[src/rtl/mau_pkg.sv]
// Shared encodings and helpers for the MEM-stage byte-serial access unit.
package mau_pkg;

  localparam logic [1:0] SIZE_BYTE = 2'b00;
  localparam logic [1:0] SIZE_HALF = 2'b01;
  localparam logic [1:0] SIZE_WORD = 2'b10;

  typedef enum logic [1:0] {
    ST_IDLE   = 2'd0,
    ST_ACCESS = 2'd1,
    ST_DONE   = 2'd2
  } state_t;

  function automatic logic [2:0] byte_count(input logic [1:0] size);
    case (size)
      SIZE_BYTE: return 3'd1;
      SIZE_HALF: return 3'd2;
      SIZE_WORD: return 3'd4;
      default:   return 3'd0;
    endcase
  endfunction

  // The access address names the least-significant byte, which sits at the
  // top of the group, so halves and words align on the high end.
  function automatic logic is_aligned(input logic [1:0] size, input logic [1:0] addr_lo);
    case (size)
      SIZE_BYTE: return 1'b1;
      SIZE_HALF: return addr_lo[0];
      SIZE_WORD: return &addr_lo;
      default:   return 1'b0;
    endcase
  endfunction

endpackage

[src/rtl/mem_access_unit_load_extender.sv]
// Combinational sign/zero extension of a raw little-end-assembled load value.
module load_extender
  import mau_pkg::*;
(
  input  logic [31:0] raw,
  input  logic [1:0]  size,
  input  logic        is_unsigned,
  output logic [31:0] result
);

  always_comb begin
    result = raw;
    case (size)
      SIZE_BYTE: result = {{24{~is_unsigned & raw[7]}}, raw[7:0]};
      SIZE_HALF: result = {{16{~is_unsigned & raw[15]}}, raw[15:0]};
      default:   result = raw;
    endcase
  end

endmodule

[src/rtl/mem_access_unit.sv]
// MEM-stage initiator: serialises one load/store into byte transfers on a
// ready-handshaked byte port, stalling the pipeline until it completes.
module mem_access_unit
  import mau_pkg::*;
#(
  parameter int ADDR_W  = 10,
  parameter int TIMEOUT = 16
) (
  input  logic              clk,
  input  logic              rst_n,
  input  logic              req_valid,
  input  logic              req_write,
  input  logic [1:0]        req_size,
  input  logic              req_unsigned,
  input  logic [31:0]       req_addr,
  input  logic [31:0]       req_wdata,
  output logic              stall,
  output logic              resp_valid,
  output logic [31:0]       resp_rdata,
  output logic              misalign_err,
  output logic              bus_err,
  output logic [ADDR_W-1:0] mem_addr,
  output logic              mem_re,
  output logic              mem_we,
  output logic [7:0]        mem_wdata,
  input  logic [7:0]        mem_rdata,
  input  logic              mem_ready
);

  localparam int WAIT_W = (TIMEOUT > 1) ? $clog2(TIMEOUT) : 1;

  state_t            state;
  logic [1:0]        size_q;
  logic              write_q;
  logic              uns_q;
  logic [1:0]        k;
  logic [WAIT_W-1:0] wait_cnt;
  logic [31:0]       wdata_q;
  logic [31:0]       raw_q;
  logic [31:0]       raw_next;
  logic [31:0]       ext_rdata;
  logic              last_byte;
  logic              timeout_hit;
  logic              unused_addr_hi;

  assign unused_addr_hi = ^req_addr[31:ADDR_W];

  assign stall     = ((state == ST_IDLE) && req_valid) || (state == ST_ACCESS);
  assign mem_wdata = wdata_q[7:0];
  assign last_byte = ({1'b0, k} == (byte_count(size_q) - 3'd1));
  assign timeout_hit = (TIMEOUT != 0) && (int'(wait_cnt) == TIMEOUT - 1);

  // Merge the byte arriving this cycle so the final byte can be extended
  // on the same edge that enters DONE.
  always_comb begin
    raw_next = raw_q;
    raw_next[{k, 3'b000} +: 8] = mem_rdata;
  end

  load_extender u_ext (
    .raw         (raw_next),
    .size        (size_q),
    .is_unsigned (uns_q),
    .result      (ext_rdata)
  );

  always_ff @(posedge clk or negedge rst_n) begin
    if (!rst_n) begin
      state        <= ST_IDLE;
      size_q       <= 2'b00;
      write_q      <= 1'b0;
      uns_q        <= 1'b0;
      k            <= 2'd0;
      wait_cnt     <= '0;
      wdata_q      <= 32'h0;
      raw_q        <= 32'h0;
      mem_addr     <= '0;
      mem_re       <= 1'b0;
      mem_we       <= 1'b0;
      resp_valid   <= 1'b0;
      resp_rdata   <= 32'h0;
      misalign_err <= 1'b0;
      bus_err      <= 1'b0;
    end else begin
      case (state)
        ST_IDLE: begin
          resp_valid   <= 1'b0;
          resp_rdata   <= 32'h0;
          misalign_err <= 1'b0;
          bus_err      <= 1'b0;
          if (req_valid) begin
            size_q   <= req_size;
            write_q  <= req_write;
            uns_q    <= req_unsigned;
            k        <= 2'd0;
            wait_cnt <= '0;
            raw_q    <= 32'h0;
            if (!is_aligned(req_size, req_addr[1:0])) begin
              state        <= ST_DONE;
              resp_valid   <= 1'b1;
              misalign_err <= 1'b1;
            end else begin
              state    <= ST_ACCESS;
              mem_addr <= req_addr[ADDR_W-1:0];
              mem_re   <= ~req_write;
              mem_we   <= req_write;
              wdata_q  <= req_wdata;
            end
          end
        end

        ST_ACCESS: begin
          if (mem_ready) begin
            raw_q    <= raw_next;
            wait_cnt <= '0;
            if (last_byte) begin
              state      <= ST_DONE;
              mem_re     <= 1'b0;
              mem_we     <= 1'b0;
              wdata_q    <= 32'h0;
              resp_valid <= 1'b1;
              resp_rdata <= write_q ? 32'h0 : ext_rdata;
            end else begin
              k        <= k + 2'd1;
              mem_addr <= mem_addr - ADDR_W'(1);
              wdata_q  <= {8'h00, wdata_q[31:8]};
            end
          end else if (timeout_hit) begin
            // Abandon the access; bytes already stored stay written.
            state      <= ST_DONE;
            mem_re     <= 1'b0;
            mem_we     <= 1'b0;
            wdata_q    <= 32'h0;
            resp_valid <= 1'b1;
            resp_rdata <= 32'h0;
            bus_err    <= 1'b1;
          end else begin
            wait_cnt <= wait_cnt + WAIT_W'(1);
          end
        end

        ST_DONE: begin
          state        <= ST_IDLE;
          resp_valid   <= 1'b0;
          resp_rdata   <= 32'h0;
          misalign_err <= 1'b0;
          bus_err      <= 1'b0;
        end

        default: state <= ST_IDLE;
      endcase
    end
  end

endmodule

[config.mk]
export PLATFORM = ihp-sg13g2
export DESIGN_NAME = mem_access_unit
export DESIGN_NICKNAME = d
export VERILOG_FILES = /design/src/rtl/mau_pkg.sv /design/src/rtl/mem_access_unit_load_extender.sv /design/src/rtl/mem_access_unit.sv
export SDC_FILE = /design/constraint.sdc
export NUM_CORES = 1
export LEC_CHECK = 0
export BUFFER_PORTS_ARGS = -buffer_cell sg13g2_buf_4
export CAP_MARGIN = 20
export CORE_UTILIZATION = 56
export DETAILED_ROUTE_END_ITERATION = 16
export GPL_ROUTABILITY_DRIVEN = 1
export HOLD_SLACK_MARGIN = 0.08
export PLACE_DENSITY = 0.84
export SYNTH_ARGS = -nofsm -noshare
export SYNTH_HDL_FRONTEND = slang
export SYNTH_HIERARCHICAL = 1
export SYNTH_SLANG_ARGS = --single-unit
[constraint.sdc]
create_clock -name clk -period 2 [get_ports clk]
set_clock_uncertainty 0.1 [all_clocks]
set_input_delay 0.6 -clock clk [delete_from_list [all_inputs] [get_ports clk]]
set_output_delay 0.6 -clock clk [all_outputs]
set_load 0.03 [all_outputs]
==> out/qor.yml, run 1 <==
numCtsBuffers: 49
seqPwrFrac_pct: 42.5
dp_hpwl_um: 18000
hp-start: "resp_rdata[9]"
ff2ff_setup_slack_ns: 0.31
tns_ns: 0
final_cell_mix: "123 x dfrbpq_1, 114 x buf_4, 110 x o21ai_1"
fin_nets: 991
syn_area_sq_mm: 0.0117
worstPathArrival_ns: 1.02
gr-usage-metal4_pct: 0
switching_share_pct: 27.4
drc_errors: 0
clock_power_share_pct: 30.4
cp-end-kind: "primary output"
cts_tree: "done"
coreArea_sq_mm: 0.0201
antenna_found_initial: 0
grt_setup_unrepaired: "false"
cts_setup_buffers: 0
setup_viol_count_final: 0
ys_types: 31
clk_path_buf_depth: 3
ant_nets: 0
r2r_start: "k[0]"
grt-busiest-layer: "Metal2"
clk_pin_slew_ns: 0.02
synth_area_leader_cell: "dfrbpq_1"
period_share_pct: 86.0
ir_worst_vdd_mv: 15.7
row_count: 37
synth_flop_cell: "dfrbpq_1"
port_buffers: 113
min_path_type: "reg -> reg"
grt_pass1_vias: 5993
p_int_uw: 7920
wl_um: 24000
regToRegEndpoint: "resp_rdata[18]"
final_common_cell: "dfrbpq_1"
diodes: 0
syn_area_per_cell_sq_um: 16.2
drt_iter0_markers: 299
rr_worst_depth: 8
grt_max_degree: 17
cp.required_ns: 1.30
tightest_slew_ns: 0.337
place_area_sq_mm: 0.0133
synth_top_area_share_pct: 51.7
cts_resized: 0
grt_usage_pct: 10.3
start_util_pct: 58.0
ys_warn_count: 4
fmax_ghz: 0.581
hold_slack_ns: 0.184
synth_area_leaders: "dfrbpq_1 52%, o21ai_1 8.6%, mux2_1 5.6%, inv_1 3.7%, nand3_1 3.5%"
boundaryPins: 136
min_path_cells: 2
critPathKind: "reg -> out"
fp.dieW_um: 179
cts_root_buf: "buf_8"
grt_pass1_wl_um: 38700
num_vias: 5690
synth-seq-area-share_pct: 51.7
nWellTaps: 0
final-hold-violation-count: 0
ys_ff_latch: 123
clkLatencyLatePin_ns: 0.36
area_delta_synth_final_pct: 27.3
hold_end: "resp_rdata[9]"
drt-vias-per-instance: 6.23
p_switching_uw: 2990
die_h_um: 179
drv_slew: 0
final_cell_area_sq_mm: 0.0148
grt-ovfl-total: 0
synthCells: 718
critPathMaxFanout: 7
dr.pass1.iters: 4
hold_buffers: 0
drive_above_1_share_pct: 20.0
p_comb_share_pct: 27.1
cts.sinks: 123
drv_fanout: 1
synth_fp_nets: 798
wire_per_inst_um: 26.3
slew_headroom_pct: 86.5
h-tree-depth: 5
die_area_sq_mm: 0.0321
start_kind: "flip-flop"
gp_congestion: 0.573
cap_violations: 0
p_leak_uw: 0.458
p_per_area_mw_per_mm2: 736
grt_util_metal2_pct: 26.3
grtUsagemetal3_pct: 16.0
fin_crit_ns: 1.72
status: "complete, but fails checks"
violations: "fanout limit"
## Yosys cell counts, types with 4 or more instances
master / count
dfrbpq_1: 123
o21ai_1: 110
inv_1: 80
nand2_1: 52
nand3_1: 45
a21oi_1: 44
nor2_1: 39
mux2_1: 36
buf_1: 35
a22oi_1: 27
a21o_1: 24
and2_1: 24
buf_2: 18
nand2b_1: 12
buf_4: 10
buf_8: 8
nor2b_1: 8
nor2_2: 4
## per-stage QoR
stage               power (uW)  utilization, %  setup WS, ns  instances
floorplan                 6730               -         0.470        718
global placement          7380            66.3         0.220        860
detailed placement        7540            66.3         0.149        860
CTS                      10900            73.9         0.270        914
global route             11400            73.9         0.184        914
finish                   10900            73.9         0.279        914
## critical path: stages (launching register included)
cell and delay [ns]:
dfrbpq_1 0.24, buf_1 0.16, nor2_1 0.06, nor2_1 0.07, buf_4 0.12
## kinds of logic after synthesis
logic type	synth area share [%]
compound gates	17.1
simple gates	14.5
buf+inv	10.6
flops	51.7
mux	5.78
xor+xnor	0.249
## per-layer routing
metal,share of wire [%],up-vias,wire (um)
Metal4,2.7,0,645
Metal3,44,136,10600
Metal2,53,2679,12700
Metal5,0,-,0
Metal1,-,2875,-
## power groups by stage
stage               Combinational [uW]  Sequential, uW  Clock, uW
global route                      3240            4690       3460
floorplan                         2070            4660          0
global placement                  2760            4620          0
detailed placement                2890            4650          0
CTS                               2930            4640       3330
finish                            2960            4640       3310
## area by class of cell
class	instances	area, sq um
Inverter	80	435
Multi-Input combinational cell	443	4390
Fill cell	842	5240
Timing Repair Buffer	214	2450
Clock inverter	5	27.2
Sequential cell	123	6030
Clock buffer	49	1500
## registers in the layout, indices dropped and copies added (netlist names)
name,count
wait_cnt,4
raw_q,32
resp_valid,1
size_q,2
resp_rdata,32
state,2
mem_re,1
mem_addr,10
k,2
wdata_q,32
write_q,1
mem_we,1
bus_err,1
uns_q,1
misalign_err,1
## worst max-delay path by stage
stage                     end      start  slack, ns  depth (start not counted)
4_1_cts                 stall   state[0]       0.27                          4
5_1_grt        resp_rdata[18]       k[0]       0.18                          8
3_5_place_dp      wdata_q[15]  req_valid       0.15                          9
6_report                stall   state[0]       0.28                          4
3_3_place_gp      wdata_q[15]  req_valid       0.22                          9
2_1_floorplan           stall  req_valid       0.47                          2
No activity file was read; power rests on OpenSTA's default activity.
==> run 2: changes to the inputs <==
--- a/config.mk
+++ b/config.mk
@@ -7,6 +7,7 @@
 export LEC_CHECK = 0
 export BUFFER_PORTS_ARGS = -buffer_cell sg13g2_buf_4
 export CAP_MARGIN = 20
+export CORE_ASPECT_RATIO = 1.4
 export CORE_UTILIZATION = 56
 export DETAILED_ROUTE_END_ITERATION = 16
 export GPL_ROUTABILITY_DRIVEN = 1
==> run 2 against run 1 <==
Against the previous run:
- the flow still finishes with violations (fanout limit)
- wire length grew 5.2%
- sequential share of layout area grew 0.16 points
- sequential power is essentially flat
- critical path type unchanged
- critical endpoint unchanged
==> out/qor.yml, run 2 (synthesis gave the netlist of run 1 again) <==
rr_worst_depth: 8  # unchanged
drt-vias-per-instance: 6.48  # was 6.23
wire_per_inst_um: 27.8  # was 26.3 um
dr.pass1.iters: 5  # was 4
boundaryPins: 136  # unchanged
instances_no_fill: 909  # was 914
fmax_ghz: 0.585  # was 0.581 GHz
drt_iter0_markers: 417  # was 299
violations: "fanout limit"  # unchanged
diodes: 0  # unchanged
ir_worst_vdd_mv: 14.4  # was 15.7 mV
fin_nets: 986  # was 991
min_path_cells: 2  # unchanged
cts.sinks: 123  # unchanged
row_count: 44  # was 37
cts_setup_buffers: 0  # unchanged
cp.required_ns: 1.30  # about the same
cts_tree: "done"  # unchanged
coreArea_sq_mm: 0.0202  # was 0.0201 sq mm
p_per_area_mw_per_mm2: 737  # was 736 mW/mm^2
drive_above_1_share_pct: 19.1  # was 20.0%
grt_setup_unrepaired: "false"  # unchanged
reg_top3: "raw_q x32, resp_rdata x32, wdata_q x32"  # unchanged
final_cell_mix: "123 x dfrbpq_1, 113 x buf_4, 110 x o21ai_1"  # was 123 x dfrbpq_1, 114 x buf_4, 110 x o21ai_1
clk_path_buf_depth: 3  # unchanged
multi_input_area_sq_mm: 0.00439  # unchanged
antenna_found_initial: 0  # unchanged
cts_resized: 0  # unchanged
hp-start: "bus_err"  # was resp_rdata[9]
fill_cells: 810  # was 842
start_util_pct: 57.7  # was 58.0%
status: "complete, but fails checks"  # unchanged
drv_fanout: 1  # unchanged
p_leak_uw: 0.478  # was 0.458 uW
drc_errors: 0  # unchanged
nWellTaps: 0  # unchanged
ff2ff_setup_slack_ns: 0.32  # was 0.31 ns
gp_congestion: 0.555  # was 0.573
fp.dieW_um: 157  # was 179 um
h-tree-depth: 5  # unchanged
die_area_sq_mm: 0.0323  # was 0.0321 sq mm
grt_pass1_vias: 5765  # was 5993
clkLatencyLatePin_ns: 0.36  # about the same
port_buffers: 113  # unchanged
die_h_um: 206  # was 179 um
wl_um: 25300  # was 24000 um
tightest_slew_ns: 0.359  # was 0.337 ns
hold_end: "bus_err"  # was resp_rdata[9]
dp_hpwl_um: 18800  # was 18000 um
grt_max_degree: 17  # unchanged
clk_pin_slew_ns: 0.02  # about the same
worstPathArrival_ns: 1.01  # was 1.02 ns
numCtsBuffers: 49  # unchanged
r2r_start: "k[0]"  # unchanged
final-hold-violation-count: 0  # unchanged
ant_nets: 0  # unchanged
num_vias: 5892  # was 5690
tns_ns: 0  # unchanged
cp-end-kind: "primary output"  # unchanged
hold_buffers: 0  # unchanged
start_kind: "flip-flop"  # unchanged
regArea_sq_mm: 0.00603  # unchanged
min_path_type: "reg -> reg"  # unchanged
critPathKind: "reg -> out"  # unchanged
slew_headroom_pct: 85.7  # was 86.5%
grt-ovfl-total: 0  # unchanged
area_delta_synth_final_pct: 26.8  # was 27.3%
critPathMaxFanout: 8  # was 7
period_share_pct: 85.4  # was 86.0%
setup_viol_count_final: 0  # unchanged
cap_violations: 0  # unchanged
final_common_cell: "dfrbpq_1"  # unchanged
cts_root_buf: "buf_8"  # unchanged
fin_crit_ns: 1.71  # was 1.72 ns
grt_pass1_wl_um: 39600  # was 38700 um
regToRegEndpoint: "resp_rdata[16]"  # was resp_rdata[18]
dp.cells: 855  # was 860
drv_slew: 0  # unchanged
grt_usage_pct: 10.6  # was 10.3%
==> run 2: cell types whose count changed in the layout (fill, tap and decap cells not counted) <==
cell / previous run / this run
buf_4: 114 / 113
buf_2: 9 / 1
buf_1: 88 / 92
==> run 2: final cells by class <==
cell class,instances,share of cell area (%)
multi-input cells,443,29.7
flip-flops and latches,123,40.8
repair buffers,209,16.2
inverters,80,2.95
clock buffers,49,10.2
clock inverters,5,0.184
==> run 2: routing by layer <==
metal | GRT usage, % | up-vias | wire length (um) | part of all wire (%)
Metal5 | 0 | - | 22 | 0.087
Metal4 | 0.498 | 4 | 1490 | 5.9
Metal3 | 14.1 | 262 | 9990 | 40
Metal2 | 29.5 | 2748 | 13800 | 54
Metal1 | - | 2878 | - | -
==> run 2: worst max-delay path, cell delays in order, from the launching register on <==
cell      delay, ns
dfrbpq_1       0.20
buf_1          0.18
nor2_1         0.07
nor2_1         0.07
buf_4          0.12
==> run 2: worst max-delay path by stage <==
| stage | slack, ns | startpoint | end | cells past startpoint |
|---|---|---|---|---|
| CTS | 0.27 | state[0] | stall | 4 |
| detailed placement | 0.20 | req_valid | mem_addr[5] | 7 |
| floorplan | 0.47 | req_valid | stall | 2 |
| finish | 0.29 | state[0] | stall | 4 |
| global route | 0.18 | k[0] | resp_rdata[21] | 8 |
| global placement | 0.25 | req_valid | wdata_q[11] | 9 |
==> run 2: through the flow <==
stage                     utilization [%]  power, uW  hold slack, ns  instance area (sq um)  worst slack [ns]
after floorplan                         -       6730           0.177                  11700             0.470
after global placement               65.6       7360           0.176                  13200             0.246
after detailed placement             65.6       7520           0.179                  13200             0.197
after CTS                            73.1      10900           0.192                  14800             0.273
after global routing                 73.1      11400           0.201                  14800             0.183
final                                73.1      10900           0.184                  14800             0.292
==> run 2: power breakdown <==
group	internal [uW]	switching [uW]
logic	1200	1730
clock network	2370	942
registers	4310	339
==> run 3: changes to the inputs <==
--- a/config.mk
+++ b/config.mk
@@ -8,12 +8,11 @@
 export BUFFER_PORTS_ARGS = -buffer_cell sg13g2_buf_4
 export CAP_MARGIN = 20
 export CORE_ASPECT_RATIO = 1.4
-export CORE_UTILIZATION = 56
+export CORE_UTILIZATION = 55
 export DETAILED_ROUTE_END_ITERATION = 16
 export GPL_ROUTABILITY_DRIVEN = 1
 export HOLD_SLACK_MARGIN = 0.08
 export PLACE_DENSITY = 0.84
 export SYNTH_ARGS = -nofsm -noshare
 export SYNTH_HDL_FRONTEND = slang
-export SYNTH_HIERARCHICAL = 1
 export SYNTH_SLANG_ARGS = --single-unit
==> run 3 against run 2 <==
Against the previous run:
- sequential share of layout area increased by 1.5 points
- non-clock buffer count decreased by 7
- synthesized cell count decreased by 11%
- design area decreased by 3.5%
- first-iteration DRC count decreased by 15%
- critical endpoint is now resp_rdata[17]
- die area decreased by 2.7%
- sequential power about the same
- worst setup slack got worse by 0.15 ns
- combinational power decreased by 13%
- via count decreased by 7.7%
- fmax decreased by 7.9%
- the flow still finishes with violations (fanout limit)
==> out/qor.yml, run 3 <==
drt_iter0_markers: 356  # was 417
tightest_slew_ns: 0.401  # was 0.359 ns
grt_pass1_wl_um: 37000  # was 39600 um
drive_above_1_share_pct: 20.5  # was 19.1%
drv_fanout: 1  # unchanged
gp_congestion: 0.560  # was 0.555
fill_cells: 832  # was 810
row_count: 44  # unchanged
grt_pass1_vias: 5349  # was 5765
reg_top3: "raw_q x32, resp_rdata x32, wdata_q x32"  # unchanged
cap_violations: 0  # unchanged
ys_types: 30  # was 31
syn_area_sq_mm: 0.0111  # was 0.0117 sq mm
coreArea_sq_mm: 0.0199  # was 0.0202 sq mm
clkLatencyLatePin_ns: 0.37  # was 0.36 ns
cpMaxStageDelayCell: "a221oi_1"  # was dfrbpq_1
ys_ff_latch: 123  # unchanged
grt_setup_unrepaired: "false"  # unchanged
fin_crit_ns: 1.85  # was 1.71 ns
cts_root_buf: "buf_8"  # unchanged
diodes: 0  # unchanged
worst-path-buf-inv: 1  # was 2
crit_family: "compound AO/OA/AOI/OAI gates"  # was buffers and inverters
slew_headroom_pct: 84.0  # was 85.7%
hold_buffers: 0  # unchanged
setup_viol_count_final: 0  # unchanged
place_area_sq_mm: 0.0127  # was 0.0132 sq mm
cts_tree: "done"  # unchanged
violations: "fanout limit"  # unchanged
wire_per_inst_um: 28.3  # was 27.8 um
dp_hpwl_um: 17600  # was 18800 um
dr.pass1.iters: 5  # unchanged
final_cell_area_sq_mm: 0.0143  # was 0.0148 sq mm
fp.dieW_um: 155  # was 157 um
min_path_type: "reg -> reg"  # unchanged
grt-ovfl-total: 0  # unchanged
final_common_cell: "dfrbpq_1"  # unchanged
ant_nets: 0  # unchanged
path_cells: "and2_1 -> a221oi_1 -> o21ai_1 -> a21oi_2 -> buf_1 -> a21o_1"  # was buf_1 -> nor2_1 -> nor2_1 -> buf_4
drc_errors: 0  # unchanged
power_uw: 10500  # was 10900 uW
crit_path_max_incr_delay_ns: 0.34  # was 0.20 ns
num_vias: 5436  # was 5892
boundaryPins: 136  # unchanged
worstPathArrival_ns: 2.00  # was 1.01 ns
grt_max_degree: 17  # unchanged
status: "complete, but fails checks"  # unchanged
fmax_ghz: 0.539  # was 0.585 GHz
synth-seq-area-share_pct: 54.5  # was 51.7%
cp-end-kind: "flip-flop"  # was primary output
p_per_area_mw_per_mm2: 740  # was 737 mW/mm^2
drt-vias-per-instance: 6.57  # was 6.48
nWellTaps: 0  # unchanged
syn_area_per_cell_sq_um: 17.4  # was 16.2 sq um
clk_pin_slew_ns: 0.02  # about the same
ir_worst_vdd_mv: 18.9  # was 14.4 mV
synth_flop_cell: "dfrbpq_1"  # unchanged
clk_path_buf_depth: 3  # unchanged
port_buffers: 113  # unchanged
cp.required_ns: 2.14  # was 1.30 ns
synth_fp_nets: 716  # was 798
synth_top_area_share_pct: 54.5  # was 51.7%
antenna_found_initial: 0  # unchanged
area_delta_synth_final_pct: 28.8  # was 26.8%
period_share_pct: 92.7  # was 85.4%
drv_slew: 0  # unchanged
synthTopCellsByCount: "123 x dfrbpq_1, 90 x nand2_1, 58 x a21oi_1, 58 x o21ai_1, 52 x a22oi_1"  # was 123 x dfrbpq_1, 110 x o21ai_1, 80 x inv_1, 52 x nand2_1, 45 x nand3_1
start_util_pct: 55.6  # was 57.7%
die_area_sq_mm: 0.0314  # was 0.0323 sq mm
final-hold-violation-count: 0  # unchanged
cts.sinks: 123  # unchanged
yosysMostFrequentCell: "dfrbpq_1"  # unchanged
synthCells: 636  # was 718
p_leak_uw: 0.486  # was 0.478 uW
cts_setup_buffers: 0  # unchanged
fin_nets: 905  # was 986
critPathKind: "reg -> reg"  # was reg -> out
tns_ns: 0  # unchanged
start_kind: "flip-flop"  # unchanged
cts_resized: 0  # unchanged
wl_um: 23400  # was 25300 um
numCtsBuffers: 49  # unchanged
final_cell_mix: "123 x dfrbpq_1, 114 x buf_4, 90 x nand2_1"  # was 123 x dfrbpq_1, 113 x buf_4, 110 x o21ai_1
grt_usage_pct: 10.3  # was 10.6%
h-tree-depth: 5  # unchanged
ys_warn_count: 1  # was 4
synth_area_leaders: "dfrbpq_1 54%, nand2_1 5.9%, a21o_1 5.2%, a22oi_1 5.1%, mux2_1 5.1%"  # was dfrbpq_1 52%, o21ai_1 8.6%, mux2_1 5.6%, inv_1 3.7%, nand3_1 3.5%
die_h_um: 203  # was 206 um
critPathMaxFanout: 8  # unchanged
synth_area_leader_cell: "dfrbpq_1"  # unchanged
[run 3: cell count changes after synthesis, sizes merged, moves of 9 or more]
cell / before / now
nor2: 43 / 18
a21o: 24 / 45
inv: 80 / 37
nand3: 45 / 6
and2: 24 / 15
a22oi: 27 / 52
a21oi: 44 / 59
o21ai: 110 / 58
nand2: 52 / 90
[run 3: cell type report]
type	count	area [sq um]	share of cell area [%]
Multi-Input combinational cell	412	4180	29.3
Clock buffer	49	1500	10.6
Sequential cell	123	6030	42.3
Inverter	37	201	1.41
Clock inverter	5	27.2	0.191
Timing Repair Buffer	202	2320	16.2
[run 3: layer usage]
metal,routed length (um),global-route usage (%)
Metal5,19,0
Metal4,1240,0.270
Metal2,12700,27.9
Metal3,9500,14.4
[run 3: where the power goes]
group          internal (uW)  total (uW)  switching [uW]
sequential              4330        4670             344
combinational           1010        2550            1540
clock                   2370        3330             953
total                   7710       10500            2830
[run 3: worst reg2reg max path, delay by kind of cell, from the launching register on]
family	cells	stage delay, ns
flops	1	0.24
simple gates	1	0.13
buf+inv	1	0.22
compound gates	4	1.05
[run 3: metrics by stage]
| step | worst slack, ns | instances | hold WS [ns] | utilization, % |
|---|---|---|---|---|
| 3_5_place_dp | 0.156 | 774 | 0.179 | 64.0 |
| 6_report | 0.145 | 828 | 0.182 | 71.7 |
| 3_3_place_gp | 0.196 | 774 | 0.174 | 64.0 |
| 4_1_cts | 0.150 | 828 | 0.185 | 71.7 |
| 2_1_floorplan | 0.359 | 636 | 0.160 | - |
| 5_1_grt | 0.00966 | 828 | 0.195 | 71.7 |
[run 3: kinds of logic (layout without fill, tap and decap cells)]
kind of cell	Yosys count	after routing	synth area share [%]
AO/OA/AOI/OAI	216	216	20.2
XOR/XNOR	3	3	0.394
buffers and inverters	101	293	7.76
flip-flops	123	123	54.5
multiplexers	31	31	5.09
AND/OR/NAND/NOR	162	162	12.1
[run 3: path summary, 6_finish.rpt]
kind	startpoint	end	slack [ns]	depth (start not counted)
worst max-delay path	size_q[0]	resp_rdata[17]	0.15	6
worst min-delay path	wdata_q[22]	wdata_q[22]	0.18	2
worst max register to register	size_q[0]	resp_rdata[17]	0.15	6
worst min register to register	wdata_q[22]	wdata_q[22]	0.18	2
max in group asynchronous	rst_n	resp_rdata[21]	0.91	3
min in group asynchronous	rst_n	wdata_q[9]	0.50	2
